$ cat src/rtl/lcd1602_bus_monitor.sv
// lcd1602_bus_monitor
// Passive receiver for the HD44780-style 8-bit write bus of a 16x2 LCD.
// Decodes every enable-qualified transaction into commands or character
// writes, keeps a 2x16 shadow of the visible DDRAM plus the mode flags,
// emulates the busy flag and flags protocol timing violations.
//
// Ports:
//   clk, reset                system clock, asynchronous active-low reset
//   rs, rw, enable, data      raw (asynchronous) LCD bus
//   rd_row, rd_col, rd_char   combinational random-access shadow read port
//   ac                        emulated address counter
//   display_on .. func_2line  display-control, entry-mode and function flags
//   busy                      emulated busy flag
//   cmd_strobe, cmd_code      one-cycle pulse + byte for each decoded command
//   wr_strobe, wr_row/col/char one-cycle pulse + location for visible writes
//   overrun_err, pulse_err, read_err, addr_err  sticky error flags
module lcd1602_bus_monitor #(
  parameter int SYNC_STAGES   = 2,
  parameter int BUSY_CYCLES   = 2000,
  parameter int CLEAR_CYCLES  = 80000,
  parameter int MIN_EN_CYCLES = 12
) (
  input  logic       clk,
  input  logic       reset,
  input  logic       rs,
  input  logic       rw,
  input  logic       enable,
  input  logic [7:0] data,
  input  logic       rd_row,
  input  logic [3:0] rd_col,
  output logic [7:0] rd_char,
  output logic [6:0] ac,
  output logic       display_on,
  output logic       cursor_on,
  output logic       blink_on,
  output logic       entry_inc,
  output logic       entry_shift,
  output logic       func_8bit,
  output logic       func_2line,
  output logic       busy,
  output logic       cmd_strobe,
  output logic [7:0] cmd_code,
  output logic       wr_strobe,
  output logic       wr_row,
  output logic [3:0] wr_col,
  output logic [7:0] wr_char,
  output logic       overrun_err,
  output logic       pulse_err,
  output logic       read_err,
  output logic       addr_err
);

  localparam int BUSY_MAX = (CLEAR_CYCLES > BUSY_CYCLES) ? CLEAR_CYCLES : BUSY_CYCLES;
  localparam int BW       = $clog2(BUSY_MAX + 1);
  localparam int EW       = $clog2(MIN_EN_CYCLES + 1);

  localparam logic [BW-1:0] BUSY_LOAD  = BW'(BUSY_CYCLES);
  localparam logic [BW-1:0] CLEAR_LOAD = BW'(CLEAR_CYCLES);
  localparam logic [EW-1:0] EN_MIN     = EW'(MIN_EN_CYCLES);

  // Data writes land in DDRAM until a CGRAM address set diverts them.
  typedef enum logic {
    MODE_DDRAM = 1'b0,
    MODE_CGRAM = 1'b1
  } addr_mode_t;

  // Synchronizer chains
  logic [SYNC_STAGES-1:0] en_sync_q, en_sync_d;
  logic [SYNC_STAGES-1:0] rs_sync_q, rs_sync_d;
  logic [SYNC_STAGES-1:0] rw_sync_q, rw_sync_d;
  logic [7:0]             data_sync_q [SYNC_STAGES];
  logic [7:0]             data_sync_d [SYNC_STAGES];

  // Edge detect, pulse width and captured transaction
  logic          en_prev_q, en_prev_d;
  logic [EW-1:0] en_width_q, en_width_d;
  logic          txn_valid_q, txn_valid_d;
  logic          txn_rs_q, txn_rs_d;
  logic          txn_rw_q, txn_rw_d;
  logic          txn_short_q, txn_short_d;
  logic [7:0]    txn_data_q, txn_data_d;

  // Architectural state
  logic [BW-1:0] busy_cnt_q, busy_cnt_d;
  logic [6:0]    ac_q, ac_d;
  logic          display_on_q, display_on_d;
  logic          cursor_on_q, cursor_on_d;
  logic          blink_on_q, blink_on_d;
  logic          entry_inc_q, entry_inc_d;
  logic          entry_shift_q, entry_shift_d;
  logic          func_8bit_q, func_8bit_d;
  logic          func_2line_q, func_2line_d;
  addr_mode_t    mode_q, mode_d;
  logic [7:0]    shadow_q [32];
  logic [7:0]    shadow_d [32];

  // Strobes and error flags
  logic       cmd_strobe_q, cmd_strobe_d;
  logic [7:0] cmd_code_q, cmd_code_d;
  logic       wr_strobe_q, wr_strobe_d;
  logic       wr_row_q, wr_row_d;
  logic [3:0] wr_col_q, wr_col_d;
  logic [7:0] wr_char_q, wr_char_d;
  logic       overrun_err_q, overrun_err_d;
  logic       pulse_err_q, pulse_err_d;
  logic       read_err_q, read_err_d;
  logic       addr_err_q, addr_err_d;

  logic       en_s;
  logic       en_fall;
  logic [6:0] set_addr;
  logic       set_addr_bad;
  logic       ac_visible;

  // Address counter step with the controller's wrap rules. In 2-line mode
  // the two 40-byte lines form one ring; in 1-line mode 0x00-0x4F is a ring.
  function automatic logic [6:0] step_ac(input logic [6:0] a, input logic up,
                                         input logic two_line);
    logic [6:0] r;
    if (two_line) begin
      if (up) r = (a == 7'h27) ? 7'h40 : ((a == 7'h67) ? 7'h00 : a + 7'd1);
      else    r = (a == 7'h00) ? 7'h67 : ((a == 7'h40) ? 7'h27 : a - 7'd1);
    end else begin
      if (up) r = (a >= 7'h4F) ? 7'h00 : a + 7'd1;
      else    r = (a == 7'h00) ? 7'h4F : a - 7'd1;
    end
    return r;
  endfunction

  assign en_s     = en_sync_q[SYNC_STAGES-1];
  assign en_fall  = en_prev_q & ~en_s;
  assign set_addr = txn_data_q[6:0];
  assign set_addr_bad = ((set_addr >= 7'h28) && (set_addr <= 7'h3F)) || (set_addr >= 7'h68);
  assign ac_visible   = (ac_q[5:4] == 2'b00);

  // Front end: rs/rw/data ride the same chain as enable so the fields used
  // come from the very sample that saw enable low. The fall is registered
  // into txn_* once, giving one extra cycle before the effect edge.
  always_comb begin
    en_sync_d[0]   = enable;
    rs_sync_d[0]   = rs;
    rw_sync_d[0]   = rw;
    data_sync_d[0] = data;
    for (int i = 1; i < SYNC_STAGES; i++) begin
      en_sync_d[i]   = en_sync_q[i-1];
      rs_sync_d[i]   = rs_sync_q[i-1];
      rw_sync_d[i]   = rw_sync_q[i-1];
      data_sync_d[i] = data_sync_q[i-1];
    end
    en_prev_d = en_s;
    if (en_s) en_width_d = (en_width_q == EN_MIN) ? en_width_q : en_width_q + EW'(1);
    else      en_width_d = '0;
    txn_valid_d = en_fall;
    txn_rs_d    = rs_sync_q[SYNC_STAGES-1];
    txn_rw_d    = rw_sync_q[SYNC_STAGES-1];
    txn_data_d  = data_sync_q[SYNC_STAGES-1];
    txn_short_d = (en_width_q < EN_MIN);
  end

  // Transaction execution. Command decode is by the highest set bit.
  // ac_visible relies on a legal ac: bit6 picks the row, bits 5:4 must be 0.
  always_comb begin
    ac_d          = ac_q;
    display_on_d  = display_on_q;
    cursor_on_d   = cursor_on_q;
    blink_on_d    = blink_on_q;
    entry_inc_d   = entry_inc_q;
    entry_shift_d = entry_shift_q;
    func_8bit_d   = func_8bit_q;
    func_2line_d  = func_2line_q;
    mode_d        = mode_q;
    shadow_d      = shadow_q;
    busy_cnt_d    = (busy_cnt_q != '0) ? busy_cnt_q - BW'(1) : '0;
    cmd_strobe_d  = 1'b0;
    cmd_code_d    = cmd_code_q;
    wr_strobe_d   = 1'b0;
    wr_row_d      = wr_row_q;
    wr_col_d      = wr_col_q;
    wr_char_d     = wr_char_q;
    overrun_err_d = overrun_err_q;
    pulse_err_d   = pulse_err_q;
    read_err_d    = read_err_q;
    addr_err_d    = addr_err_q;

    if (txn_valid_q) begin
      if (txn_rw_q) begin
        read_err_d = 1'b1;
      end else begin
        if (txn_short_q) pulse_err_d = 1'b1;
        if (busy_cnt_q != '0) overrun_err_d = 1'b1;
        busy_cnt_d = BUSY_LOAD;
        if (!txn_rs_q) begin
          cmd_strobe_d = |txn_data_q;
          if (|txn_data_q) cmd_code_d = txn_data_q;
          if (txn_data_q[7]) begin
            mode_d = MODE_DDRAM;
            if (set_addr_bad) begin
              addr_err_d = 1'b1;
              ac_d       = '0;
            end else begin
              ac_d = set_addr;
            end
          end else if (txn_data_q[6]) begin
            mode_d = MODE_CGRAM;
          end else if (txn_data_q[5]) begin
            func_8bit_d  = txn_data_q[4];
            func_2line_d = txn_data_q[3];
          end else if (txn_data_q[4]) begin
            // Display shift (bit3=1) has no effect on the shadow.
            if (!txn_data_q[3]) ac_d = step_ac(ac_q, txn_data_q[2], func_2line_q);
          end else if (txn_data_q[3]) begin
            display_on_d = txn_data_q[2];
            cursor_on_d  = txn_data_q[1];
            blink_on_d   = txn_data_q[0];
          end else if (txn_data_q[2]) begin
            entry_inc_d   = txn_data_q[1];
            entry_shift_d = txn_data_q[0];
          end else if (txn_data_q[1]) begin
            ac_d       = '0;
            busy_cnt_d = CLEAR_LOAD;
          end else if (txn_data_q[0]) begin
            for (int i = 0; i < 32; i++) shadow_d[i] = 8'h20;
            ac_d        = '0;
            entry_inc_d = 1'b1;
            busy_cnt_d  = CLEAR_LOAD;
          end
        end else if (mode_q == MODE_DDRAM) begin
          if (ac_visible) begin
            shadow_d[{ac_q[6], ac_q[3:0]}] = txn_data_q;
            wr_strobe_d = 1'b1;
            wr_row_d    = ac_q[6];
            wr_col_d    = ac_q[3:0];
            wr_char_d   = txn_data_q;
          end
          ac_d = step_ac(ac_q, entry_inc_q, func_2line_q);
        end
      end
    end
  end

  always_ff @(posedge clk or negedge reset) begin
    if (!reset) begin
      en_sync_q     <= '0;
      rs_sync_q     <= '0;
      rw_sync_q     <= '0;
      for (int i = 0; i < SYNC_STAGES; i++) data_sync_q[i] <= '0;
      en_prev_q     <= 1'b0;
      en_width_q    <= '0;
      txn_valid_q   <= 1'b0;
      txn_rs_q      <= 1'b0;
      txn_rw_q      <= 1'b0;
      txn_short_q   <= 1'b0;
      txn_data_q    <= '0;
      busy_cnt_q    <= '0;
      ac_q          <= '0;
      display_on_q  <= 1'b0;
      cursor_on_q   <= 1'b0;
      blink_on_q    <= 1'b0;
      entry_inc_q   <= 1'b1;
      entry_shift_q <= 1'b0;
      func_8bit_q   <= 1'b1;
      func_2line_q  <= 1'b0;
      mode_q        <= MODE_DDRAM;
      for (int i = 0; i < 32; i++) shadow_q[i] <= 8'h20;
      cmd_strobe_q  <= 1'b0;
      cmd_code_q    <= '0;
      wr_strobe_q   <= 1'b0;
      wr_row_q      <= 1'b0;
      wr_col_q      <= '0;
      wr_char_q     <= '0;
      overrun_err_q <= 1'b0;
      pulse_err_q   <= 1'b0;
      read_err_q    <= 1'b0;
      addr_err_q    <= 1'b0;
    end else begin
      en_sync_q     <= en_sync_d;
      rs_sync_q     <= rs_sync_d;
      rw_sync_q     <= rw_sync_d;
      data_sync_q   <= data_sync_d;
      en_prev_q     <= en_prev_d;
      en_width_q    <= en_width_d;
      txn_valid_q   <= txn_valid_d;
      txn_rs_q      <= txn_rs_d;
      txn_rw_q      <= txn_rw_d;
      txn_short_q   <= txn_short_d;
      txn_data_q    <= txn_data_d;
      busy_cnt_q    <= busy_cnt_d;
      ac_q          <= ac_d;
      display_on_q  <= display_on_d;
      cursor_on_q   <= cursor_on_d;
      blink_on_q    <= blink_on_d;
      entry_inc_q   <= entry_inc_d;
      entry_shift_q <= entry_shift_d;
      func_8bit_q   <= func_8bit_d;
      func_2line_q  <= func_2line_d;
      mode_q        <= mode_d;
      shadow_q      <= shadow_d;
      cmd_strobe_q  <= cmd_strobe_d;
      cmd_code_q    <= cmd_code_d;
      wr_strobe_q   <= wr_strobe_d;
      wr_row_q      <= wr_row_d;
      wr_col_q      <= wr_col_d;
      wr_char_q     <= wr_char_d;
      overrun_err_q <= overrun_err_d;
      pulse_err_q   <= pulse_err_d;
      read_err_q    <= read_err_d;
      addr_err_q    <= addr_err_d;
    end
  end

  assign rd_char     = shadow_q[{rd_row, rd_col}];
  assign ac          = ac_q;
  assign display_on  = display_on_q;
  assign cursor_on   = cursor_on_q;
  assign blink_on    = blink_on_q;
  assign entry_inc   = entry_inc_q;
  assign entry_shift = entry_shift_q;
  assign func_8bit   = func_8bit_q;
  assign func_2line  = func_2line_q;
  assign busy        = (busy_cnt_q != '0);
  assign cmd_strobe  = cmd_strobe_q;
  assign cmd_code    = cmd_code_q;
  assign wr_strobe   = wr_strobe_q;
  assign wr_row      = wr_row_q;
  assign wr_col      = wr_col_q;
  assign wr_char     = wr_char_q;
  assign overrun_err = overrun_err_q;
  assign pulse_err   = pulse_err_q;
  assign read_err    = read_err_q;
  assign addr_err    = addr_err_q;

endmodule

$ cat config.mk
export PLATFORM = ihp-sg13g2
export DESIGN_NAME = lcd1602_bus_monitor
export DESIGN_NICKNAME = d
export VERILOG_FILES = /design/src/rtl/lcd1602_bus_monitor.sv
export SDC_FILE = /design/constraint.sdc
export NUM_CORES = 1
export LEC_CHECK = 0
export BUFFER_PORTS_ARGS = -buffer_cell sg13g2_buf_2
export CORE_AREA = 18 18 181 346
export DETAILED_ROUTE_END_ITERATION = 8
export DIE_AREA = 0 0 199 364
export PLACE_DENSITY_LB_ADDON = 0.12
export RECOVER_POWER = 50
export SYNTH_ARGS = -nofsm -noshare
export SYNTH_HDL_FRONTEND = slang
export SYNTH_SLANG_ARGS = --single-unit
$ cat constraint.sdc
create_clock -name clk -period 1.88 [get_ports clk]
set_clock_uncertainty 0.2 [all_clocks]
set_input_delay 0.188 -clock clk [delete_from_list [all_inputs] [get_ports clk]]
set_output_delay 0.188 -clock clk [all_outputs]
set_load 0.05 [all_outputs]
# Word-level counts from Yosys, hierarchy flattened
# Cells that the tools add are included.
# W data, S select, Z words.
# op_classes
mux	68
n_lt_le_gt_ge	8
n_reduce_logical	24
bitwise_logic	12
eq_ne	19
n_shift	0
div	0
addsub	4
n_mul	0
# op_table
operator	count
$mux W256	11
$bwmux W256	1
$mux W17	12
$mux W7	24
$bmux W8 S5	1
$demux W8 S5	1
$mux W8	3
$ne A2 B2 Y1 const B	9
$reduce_bool A17 Y1	1
$sub A17 B1 Y17 const B	1
$reduce_and A8 Y1	2
$eq A7 B7 Y1 const B	2
$ge A7 B7 Y1 const B	2
$mux W1	13
$ge A6 B6 Y1 const B	2
$not A5 Y6	2
$reduce_and A12 Y1	1
$reduce_and A10 Y1	1
$reduce_and A5 Y1	2
$ne A3 B2 Y1 const B	3
$not A1 Y1	9
$reduce_and A9 Y1	1
$mux W4	2
$reduce_and A4 Y1	2
other kinds (22)	27
# totals
register_bits	354
memories	0
latchBits	0
ram_bits	0
out_inout_bits	50
input_bits	18
wordCells	199
romBits	0

# Depth between registers and ports, before layout
# Gate-level depths: netlist of run 1.
# logic_depth
depth_word	11
ltp_mapped	9
mapped_depth_nobuf	5

# Worst setup path before layout of run 1
# OpenSTA, ideal clock, no wires.
# synth_timing
kind	input port to output port
start	input rd_col[2]
end	output rd_char[5]
arrival_time_ns	1.553
required_time_ns	1.492
cell_stages	5
path_buffers	2
slack_ns	-0.061
path_cell_list	buf_2 > buf_2 > mux4_1 > mux4_1 > a221oi_1
# synth_via
elab_chain_len	4
# synth_lines
element	line	source
from (decl)	30	input logic [3:0] rd_col,
$not A5 Y6 (implied by the code)	311	assign rd_char = shadow_q[{rd_row, rd_col}];
$bmux W8 S5	311	
$mux W8 (implied by the code) (2 in a row)	311	
to (decl)	31	output logic [7:0] rd_char,
# Every way passes these cells. The select of a mux whose other input is x is not followed.

# Worst setup path in the final report of run 1
# layout_timing
start	input rd_col[2]
end	output rd_char[2]
# Same word-level chain as after synthesis.

==> flow_summary.json, run 1 <==
{
  "synth_simple_gate_area_share_pct": 11.7,
  "endpoint_kind": "output port",
  "worst_ir_drop_vdd_uv": 6590,
  "synth_compound_gate_area_share_pct": 14.4,
  "first_global_vias": 12600,
  "hold_violations": 3,
  "clkTransAtPathRegs_ns": 0.02,
  "report.final.slew_viol_count": 0,
  "clock_tree.root_cell": "sg13g2_buf_16",
  "syn_inst": 1447,
  "total_power_mw": 19.2,
  "vias": 12900,
  "totalNegativeSetupSlack_ns": 0,
  "detail_route.iter0.violations": 993,
  "dominant_combinational_cell_family_by_area_after_synthesis": "compound AO/OA/AOI/OAI gates",
  "chipHeight_um": 364,
  "yosysTopAreaCell": "sg13g2_dfrbpq_1",
  "yosysTopAreaCellShare_pct": 55.3,
  "cts_num_sinks": 354,
  "metal4_wirelength_um": 7170,
  "achievable-frequency_mhz": 553,
  "finalInstanceArea_sq_um": 35000,
  "rows": 86,
  "dp_hpwl_um": 52800,
  "cts_htree_levels": 3,
  "initial_core_util_pct": 59.2,
  "grt_setup_unrepaired": "yes",
  "wl_metal3_um": 23200,
  "antenna_found_initial": 0,
  "detail_route.drc_violations": 0,
  "placed_cell_area_sq_um": 32100,
  "synth-warning-count": 1,
  "drt_pass1_iterations": 5,
  "finalWorstPathRequiredPeriod_ns": 1.81,
  "worstSetupPathType": "in -> out",
  "nWellTaps": 0,
  "layout.cells.most_common_list": "sg13g2_dfrbpq_1 (354), sg13g2_a21o_1 (295), sg13g2_nor2_1 (252), sg13g2_buf_1 (252), sg13g2_mux4_1 (77)",
  "synth.ff_latch_count": 354,
  "synth_fp_nets": 1465,
  "finalSetupViolCount": 0,
  "port_buffers": 67,
  "avgViaCountPerCell": 7.55,
  "synth_top_cells_by_area": "sg13g2_dfrbpq_1 (55%), sg13g2_a21o_1 (12%), sg13g2_mux4_1 (9.4%), sg13g2_nor2_1 (5.8%), sg13g2_buf_8 (2.6%)",
  "critPathRequiredTime_ns": 1.49,
  "outcome": "finished, violations left",
  "n_antenna_cell": 0,
  "postCtsSetupBuffers": 0,
  "layout_commonest_cell": "sg13g2_dfrbpq_1",
  "number_of_clock_buffers_inserted_by_tritoncts": 54,
  "globalRouteTotalUtil_pct": 12.7,
  "tritoncts": "built",
  "total_leakage_power_nw": 1360,
  "worst_setup_path_start_kind": "input pin",
  "layout.nets": 1729,
  "crit_fanout": 8,
  "metal2Wirelength_um": 39000,
  "clkLatencyLatePin_ns": 0.28,
  "pin_count_of_the_biggest_net_entering_global_routing": 9,
  "post_synth_num_cell_types": 40,
  "grt_overflow_total": 0,
  "final_antenna_net_count": 0,
  "grt_pass1_wl_um": 102000,
  "cpMaxStageDelayCell": "sg13g2_mux4_1",
  "fraction_of_final_layout_cells_sized_beyond_drive_strength_1_pct": 9.46,
  "post-route-util_pct": 66.1,
  "crit_chain": "buf_2 > buf_8 > buf_4 > mux4_1 > mux4_1 > mux2_1 > buf_2",
  "slew_headroom_pct": 85.7,
  "wl_per_cell_um": 40.5,
  "cts.path.max_buffers": 3,
  "die_width_um": 199,
  "gp_routability_congestion": 0.498,
  "whs_ns": -0.00103,
  "floorplan_die_area_sq_um": 72400,
  "max_slew.worst_pin.slew_ns": 0.360,
  "postSynthAreaPerCell_sq_um": 21.7,
  "timing.hold.worst.class": "reg -> reg",
  "post_synth_mux_area_share_pct": 10.9,
  "floorplan.core_area_sq_um": 52900,
  "power.density_nw_per_um2": 549,
  "layout.filler_cells": 2451,
  "number_of_max_fanout_violations_in_the_final_report": 0,
  "final_cycle_share_pct": 96.3,
  "synth.cell_area_sq_um": 31300,
  "totalWireLength_um": 69400,
  "failed_checks": "negative hold slack",
  "seq_area_frac_synth_pct": 55.3,
  "cap_violations": 0,
  "cp.arrival_ns": 1.42,
  "num_io_pins": 68,
  "cp_slowest_stage_delay_ns": 0.29,
  "synthXorXnorAreaFrac_pct": 0.510,
  "area.growth.synth_to_final_pct": 11.6
}
==> kinds of logic after synthesis <==
logic type,count (synthesis)
AOI/OAI and AO/OA,372
xor gates and xnor gates,11
and+or+nand+nor,443
muxes,103
DFF,354
buffers and inverters,164
==> cell type report <==
class | count | area, sq um | share of cell area [%]
inverters | 23 | 131 | 0.373
repair buffers | 349 | 3120 | 8.93
clock buffers | 58 | 2630 | 7.52
multi-input cells | 929 | 11800 | 33.6
flip-flops and latches | 354 | 17300 | 49.6
==> final timing paths <==
check	cells past startpoint	startpoint	slack, ns	to
min in group asynchronous	2	reset	0.49	shadow_q[172]
max reg2reg	9	txn_rs_q	0.11	shadow_q[247]
min	0	rw_sync_q[0]	-0.001	rw_sync_q[1]
max in group asynchronous	5	reset	0.16	ac[4]
min reg2reg	0	rw_sync_q[0]	-0.001	rw_sync_q[1]
max	7	rd_col[2]	0.07	rd_char[2]
==> state kept, by name, summed over array words and instances (netlist names), 2 cells and up <==
signal and flops:
wr_col 4, txn_data_d 8, wr_char 8, txn_data_q 8
en_sync_q 2, data_sync_d 8, rw_sync_q 2, shadow_q 256
en_width_q 4, ac 7, cmd_code 8, busy_cnt_q 17
rs_sync_q 2
==> worst max-delay path: cells and delay by family <==
kind / cells / cell delay [ns]
buffers and inverters: 4 / 0.60
muxes: 3 / 0.63
==> layer usage <==
metal	part of all wire [%]	vias up	global-route usage [%]
Metal1	-	5997	-
Metal2	56	6280	36.3
Metal3	33	637	14.7
Metal4	10	12	2.49
Metal5	0.085	-	0
==> stage by stage <==
step	worst slack [ns]	std cells
after detailed placement	0.0561	1630
after global placement	0.0424	1630
after CTS	0.0578	1711
final	0.0704	1713
after floorplan	0.0191	1447
after global routing	-0.0202	1713
==> power by group <==
group | internal, mW | switching [mW] | total (mW)
logic | 0.637 | 1.03 | 1.67
clock network | 4.48 | 2.26 | 6.74
registers | 10.6 | 0.188 | 10.8
total | 15.7 | 3.48 | 19.2
==> synthesized netlist by cell type (all sizes together) <==
master,count
nor2,254
or3,8
nand3,11
xor2,6
nand4,9
nor4,6
nand3b,1
o21ai,42
or2,5
a22oi,13
and3,2
and4,1
or4,5
nand2,61
a21o,295
a221oi,6
a21oi,16
nor3,48
buf,141
nor2b,17
and2,10
mux2,26
mux4,77
dfrbpq,354
xnor2,5
nand2b,5
inv,23
==> what timing repair did <==
item,in CTS,in global routing
hold endpoints to repair,23,3
resized for setup,0,1
endpoints found under the setup margin,0,2
hold buffers,23,2
Power figures use the tool's default switching activity.
==> run 2, diff against run 1 <==
Settings changed: ABC_AREA from default to 1, CORE_AREA 18 18 181 346 to 18 18 245 248, DIE_AREA 0 0 199 364 to 0 0 263 266.
==> flow_summary.json, run 2 <==
{
  "detail_route.iter0.violations": 1057,
  "report.final.slew_viol_count": 0,
  "failed_checks": "negative hold slack",
  "layout.filler_cells": 2458,
  "dp_slack_ns": 0.00122,
  "total_power_mw": 19.8,
  "detail_route.drc_violations": 0,
  "worstSetupPathType": "in -> out",
  "antenna_found_initial": 0,
  "outcome": "finished, violations left",
  "layout.area.seq_sq_um": 17300,
  "cp.arrival_ns": 1.43,
  "seq_area_frac_synth_pct": 56.7,
  "grt_overflow_total": 0,
  "achievable-frequency_mhz": 551,
  "p_int_mw": 15.9,
  "floorplan.core_area_sq_um": 51400,
  "timing.hold.worst.class": "reg -> reg",
  "synth.ff_latch_count": 354,
  "globalRouteTotalUtil_pct": 13.0,
  "tritoncts": "built",
  "nWellTaps": 0,
  "syn_inst": 1950,
  "cap_violations": 0,
  "grt_pass1_wl_um": 106000,
  "seq_power_share_pct": 57.2,
  "biggestRegsByFlops": "shadow_q x256, busy_cnt_q x17",
  "cp_slowest_stage_delay_ns": 0.17,
  "final_cycle_share_pct": 96.5,
  "first_global_vias": 14800,
  "fraction_of_final_layout_cells_sized_beyond_drive_strength_1_pct": 11.0,
  "synth.cell_area_sq_um": 30600,
  "layout.nets": 2265,
  "finalSetupViolCount": 0,
  "multi_input_comb_area_sq_um": 11000,
  "worstPathBufferInverterCount": 5,
  "number_of_clock_buffers_inserted_by_tritoncts": 54,
  "timing.reg2reg.setup_slack_ns": 0.12,
  "clkLatencyLatePin_ns": 0.32,
  "dpl.cell_count": 2163,
  "area.growth.synth_to_final_pct": 15.7,
  "clock_tree.root_cell": "sg13g2_buf_8",
  "metal2Wirelength_um": 34100,
  "vias": 15000,
  "most_instantiated_cells_after_synthesis": "sg13g2_o21ai_1 (409), sg13g2_nand2_1 (401), sg13g2_dfrbpq_1 (354)",
  "chipHeight_um": 266,
  "dp_hpwl_um": 52800,
  "crit_chain": "buf_2 > buf_2 > buf_8 > buf_2 > a21oi_1 > o21ai_1 > nand3_1 > nand3_1 > nand3_1 > nor2b_1 > buf_4",
  "finalWorstPathRequiredPeriod_ns": 1.81,
  "yosysTopAreaCell": "sg13g2_dfrbpq_1",
  "total_leakage_power_nw": 1220,
  "whs_ns": -0.00418,
  "avgViaCountPerCell": 6.66,
  "cp_delay_by_family_top": "buffers and inverters",
  "post_synth_num_cell_types": 28,
  "wl_metal3_um": 32200,
  "final_antenna_net_count": 0,
  "slew_headroom_pct": 81.9,
  "die_width_um": 263,
  "yosysTopAreaCellShare_pct": 56.7,
  "register_containing_the_most_flip_flops_in_the_final_layout": "shadow_q",
  "wl_per_cell_um": 31.1,
  "synth-main-ff-cell": "sg13g2_dfrbpq_1",
  "switching_power_mw": 3.97,
  "initial_core_util_pct": 59.5,
  "floorplan_die_area_sq_um": 70000,
  "power.share.combinational_pct": 11.0,
  "cts_num_sinks": 354,
  "drt_pass1_iterations": 5,
  "largest_register_ffs": 256,
  "rows": 60,
  "pin_count_of_the_biggest_net_entering_global_routing": 9,
  "switching_share_pct": 20.0,
  "critPathRequiredTime_ns": 1.49,
  "gp_routability_congestion": 0.529,
  "num_io_pins": 68,
  "layout.cells.most_common_list": "sg13g2_o21ai_1 (409), sg13g2_nand2_1 (399), sg13g2_dfrbpq_1 (354), sg13g2_buf_1 (194), sg13g2_inv_1 (169)",
  "synth-warning-count": 1,
  "number_of_max_fanout_violations_in_the_final_report": 0,
  "totalWireLength_um": 70000,
  "worst_setup_path_start_kind": "input pin",
  "layout_commonest_cell": "sg13g2_o21ai_1",
  "synth_fp_nets": 1968,
  "power.clock.fraction_pct": 31.8,
  "hold_violations": 5,
  "clkTransAtPathRegs_ns": 0.03,
  "port_buffers": 67,
  "fin_cells": 2249,
  "cts.path.max_buffers": 3,
  "crit_fanout": 8,
  "n_antenna_cell": 0,
  "endpoint_kind": "output port",
  "worst_ir_drop_vdd_uv": 15600,
  "synth.most_common_cell": "sg13g2_o21ai_1",
  "max_slew.worst_pin.slew_ns": 0.454,
  "postSynthAreaPerCell_sq_um": 15.7,
  "finalWorstSetupSlack_ns": 0.0653,
  "metal4_wirelength_um": 3610,
  "cts_htree_levels": 3,
  "cpMaxStageDelayCell": "sg13g2_buf_4",
  "synth_top_cells_by_area": "sg13g2_dfrbpq_1 (57%), sg13g2_o21ai_1 (12%), sg13g2_nand2_1 (9.5%), sg13g2_a21oi_1 (4.0%), sg13g2_nand3_1 (3.6%)",
  "power.density_nw_per_um2": 561
}
## run 2: cell type report
type                       instances  share of cell area [%]
timing repair buffer             366                    10.0
multi-input combinational       1288                    31.1
clock buffer                      58                    6.89
sequential                       354                    49.0
inverter                         183                    2.92
## run 2: power groups by stage
stage	clock network, mW	logic, mW	registers [mW]
final	6.30	2.19	11.4
after global routing	6.57	2.38	11.4
after CTS	6.29	2.16	11.4
after detailed placement	0	2.12	11.4
after global placement	0	2.08	11.4
after floorplan	0	1.04	11.7
## run 2: stage by stage
stage	utilization (%)	area [sq um]	setup TNS, ns	hold WS, ns
floorplan	-	30600	0	-0.0164
global placement	63.2	32500	0	-0.0162
detailed placement	63.2	32500	0	-0.0158
CTS	68.7	35300	0	0.00140
global route	68.8	35400	-0.0225	0.00179
finish	68.8	35400	0	-0.00418
## run 2: cells by family after synthesis
| kind of cell | Yosys count | synth area share [%] |
|---|---|---|
| buffers and inverters | 308 | 7.32 |
| flip-flops | 354 | 56.7 |
| XOR/XNOR | 7 | 0.332 |
| AO/OA/AOI/OAI | 574 | 17.4 |
| AND/OR/NAND/NOR | 707 | 18.2 |
## run 2: path summary, 6_finish.rpt
path / end / from / cells past startpoint
min in group asynchronous: shadow_q[253] / reset / 2
hold / removal: txn_data_d[7] / data_sync_d[7] / 0
max in group asynchronous: ac[1] / reset / 4
setup reg to reg: shadow_q[18] / ac[4] / 9
setup / recovery: rd_char[3] / rd_col[0] / 11
hold reg to reg: txn_data_d[7] / data_sync_d[7] / 0
## run 2: worst reg2reg max path: cells and delay by family, from the launching register on
kind | cells | stage delay [ns]
buf+inv | 4 | 0.73
simple gates | 4 | 0.36
flops | 1 | 0.20
compound gates | 1 | 0.12
## run 2: layer usage
layer	up-vias	global-route usage [%]	part of all wire [%]
Metal5	-	0	0.13
Metal4	9	0.732	5.2
Metal3	538	21.3	46
Metal2	7127	31.2	49
Metal1	7295	-	-
## run 2: repair_timing
action,in CTS,in global routing
setup buffers,0,3
resized for setup,1,23
endpoints found under the setup margin,1,26
pin swaps,0,12
gates cloned,0,0
hold endpoints to repair,24,1
hold buffers,24,1
==> run 3, diff against run 2 <==
--- a/config.mk
+++ b/config.mk
@@ -11,4 +11,5 @@
 export DETAILED_ROUTE_END_ITERATION = 8
 export DIE_AREA = 0 0 263 266
+export GPL_ROUTABILITY_DRIVEN = 0
 export PLACE_DENSITY_LB_ADDON = 0.12
 export RECOVER_POWER = 50
==> constraint.sdc (replaced) <==
create_clock -name clk -period 1.8 [get_ports clk]
set_clock_uncertainty 0.2 [all_clocks]
set_input_delay 0.36 -clock clk [delete_from_list [all_inputs] [get_ports clk]]
set_output_delay 0.36 -clock clk [all_outputs]
set_load 0.05 [all_outputs]
==> flow_summary.json, run 3 (same netlist as run 2, synthesis figures left out) <==
{
  "tritoncts": "built",
  "layout.cells.most_common_list": "sg13g2_o21ai_1 (409), sg13g2_nand2_1 (391), sg13g2_dfrbpq_1 (352), sg13g2_buf_1 (175), sg13g2_inv_1 (169)",
  "totalWireLength_um": 69800,
  "floorplan_die_area_sq_um": 70000,
  "n_antenna_cell": 0,
  "grt_overflow_total": 0,
  "failed_checks": "negative hold slack, negative setup slack",
  "rows": 60,
  "globalRouteTotalUtil_pct": 12.9,
  "clkLatencyLatePin_ns": 0.32,
  "layout.nets": 2302,
  "metal4_wirelength_um": 4120,
  "crit_fanout": 8,
  "register_containing_the_most_flip_flops_in_the_final_layout": "shadow_q",
  "post-route-util_pct": 71.7,
  "fraction_of_final_layout_cells_sized_beyond_drive_strength_1_pct": 14.4,
  "finalSetupViolCount": 8,
  "report.final.slew_viol_count": 0,
  "area.growth.synth_to_final_pct": 20.6,
  "timing.hold.worst.class": "reg -> reg",
  "floorplan.core_area_sq_um": 51400,
  "grt_pass1_wl_um": 106000,
  "nWellTaps": 0,
  "critPathRequiredTime_ns": 1.24,
  "finalWorstPathRequiredPeriod_ns": 1.99,
  "number_of_max_fanout_violations_in_the_final_report": 0,
  "cts.path.max_buffers": 3,
  "total_power_mw": 20.9,
  "hold_violations": 2,
  "layout.filler_cells": 2308,
  "layout_commonest_cell": "sg13g2_o21ai_1",
  "endpoint_kind": "output port",
  "antenna_found_initial": 0,
  "metal2Wirelength_um": 35400,
  "drt_pass1_iterations": 6,
  "worst_ir_drop_vdd_uv": 11200,
  "pin_count_of_the_biggest_net_entering_global_routing": 9,
  "number_of_clock_buffers_inserted_by_tritoncts": 54,
  "port_buffers": 67,
  "biggestRegsByFlops": "shadow_q x256, busy_cnt_q x17",
  "vias": 15300,
  "slew_headroom_pct": 84.4,
  "cts_num_sinks": 354,
  "whs_ns": -0.00380,
  "highest_layer": "Metal4",
  "first_global_vias": 14900,
  "clock_tree.root_cell": "sg13g2_buf_8",
  "dp_hpwl_um": 51800,
  "outcome": "finished, violations left",
  "final_cycle_share_pct": 110,
  "power.density_nw_per_um2": 567,
  "achievable-frequency_mhz": 503,
  "initial_core_util_pct": 59.5,
  "multi_input_comb_area_sq_um": 11100,
  "cts_htree_levels": 3,
  "final_antenna_net_count": 0,
  "max_slew.worst_pin.slew_ns": 0.392,
  "chipHeight_um": 266,
  "total_leakage_power_nw": 1180,
  "detail_route.drc_violations": 0,
  "finalWorstSetupSlack_ns": -0.189,
  "clkTransAtPathRegs_ns": 0.02,
  "num_io_pins": 68,
  "timing.reg2reg.setup_slack_ns": 0.10,
  "wl_per_cell_um": 30.5,
  "die_width_um": 263,
  "wl_metal3_um": 30400,
  "worst_setup_path_start_kind": "input pin",
  "largest_register_ffs": 256,
  "avgViaCountPerCell": 6.68,
  "layout.area.seq_sq_um": 17300,
  "grt_setup_unrepaired": "yes",
  "cap_violations": 0,
  "cp.arrival_ns": 1.43,
  "worstSetupPathType": "in -> out",
  "detail_route.iter0.violations": 1225
}
run 3: path summary, 6_finish.rpt:
| kind | from | to | cells past startpoint |
|---|---|---|---|
| min in group asynchronous | reset | shadow_q[42] | 2 |
| max in group asynchronous | reset | shadow_q[177] | 4 |
| hold reg to reg | txn_data_d[0] | txn_data_q[0] | 0 |
| setup / recovery | rd_col[2] | rd_char[4] | 10 |
| hold / removal | txn_data_d[0] | txn_data_q[0] | 0 |
| setup reg to reg | txn_rw_q | shadow_q[115] | 12 |
run 3: worst max-delay path, stage by stage:
cell and delay [ns]:
sg13g2_buf_16 0.07, sg13g2_buf_8 0.08, sg13g2_buf_16 0.08, sg13g2_buf_8 0.08, sg13g2_o21ai_1 0.15, sg13g2_nand3_1 0.19
sg13g2_nand3_1 0.12, sg13g2_nand3_1 0.09, sg13g2_nor2b_2 0.11, sg13g2_buf_8 0.09
run 3: through the flow:
step | std cells | cell area (sq um) | worst slack [ns] | hold WS, ns | setup TNS, ns
final | 2286 | 36900 | -0.189 | -0.00380 | -1.23
after global placement | 2186 | 33000 | -0.327 | -0.0160 | -2.31
after CTS | 2276 | 36700 | -0.142 | 0.000329 | -1.04
after detailed placement | 2186 | 33000 | -0.307 | -0.0158 | -2.30
after global routing | 2286 | 36900 | -0.223 | 0.00912 | -2.14
after floorplan | 1950 | 30600 | -0.00136 | -0.0164 | -0.00271
run 3: routing by layer:
layer,global-route usage (%),vias up
Metal1,-,7391
Metal2,32.6,7304
Metal3,20.0,584
Metal4,0.538,0
Metal5,0,-
run 3: power by group:
part	switching (mW)	internal, mW
registers	0.291	11.6
clock network	2.27	4.30
logic	1.61	0.844
total	4.17	16.7
run 3: area by class of cell:
cell class | instances | area share [%]
Sequential cell | 354 | 47.1
Multi-Input combinational cell | 1288 | 30.2
Timing Repair Buffer | 403 | 13.3
Clock buffer | 58 | 6.61
Inverter | 183 | 2.86
run 3: what timing repair did:
action | CTS | global route
hold buffers | 29 | 0
setup buffers | 5 | 10
pin swaps | 54 | 27
resized for setup | 82 | 39
endpoints found under the setup margin | 9 | 160
hold endpoints to repair | 29 | 0
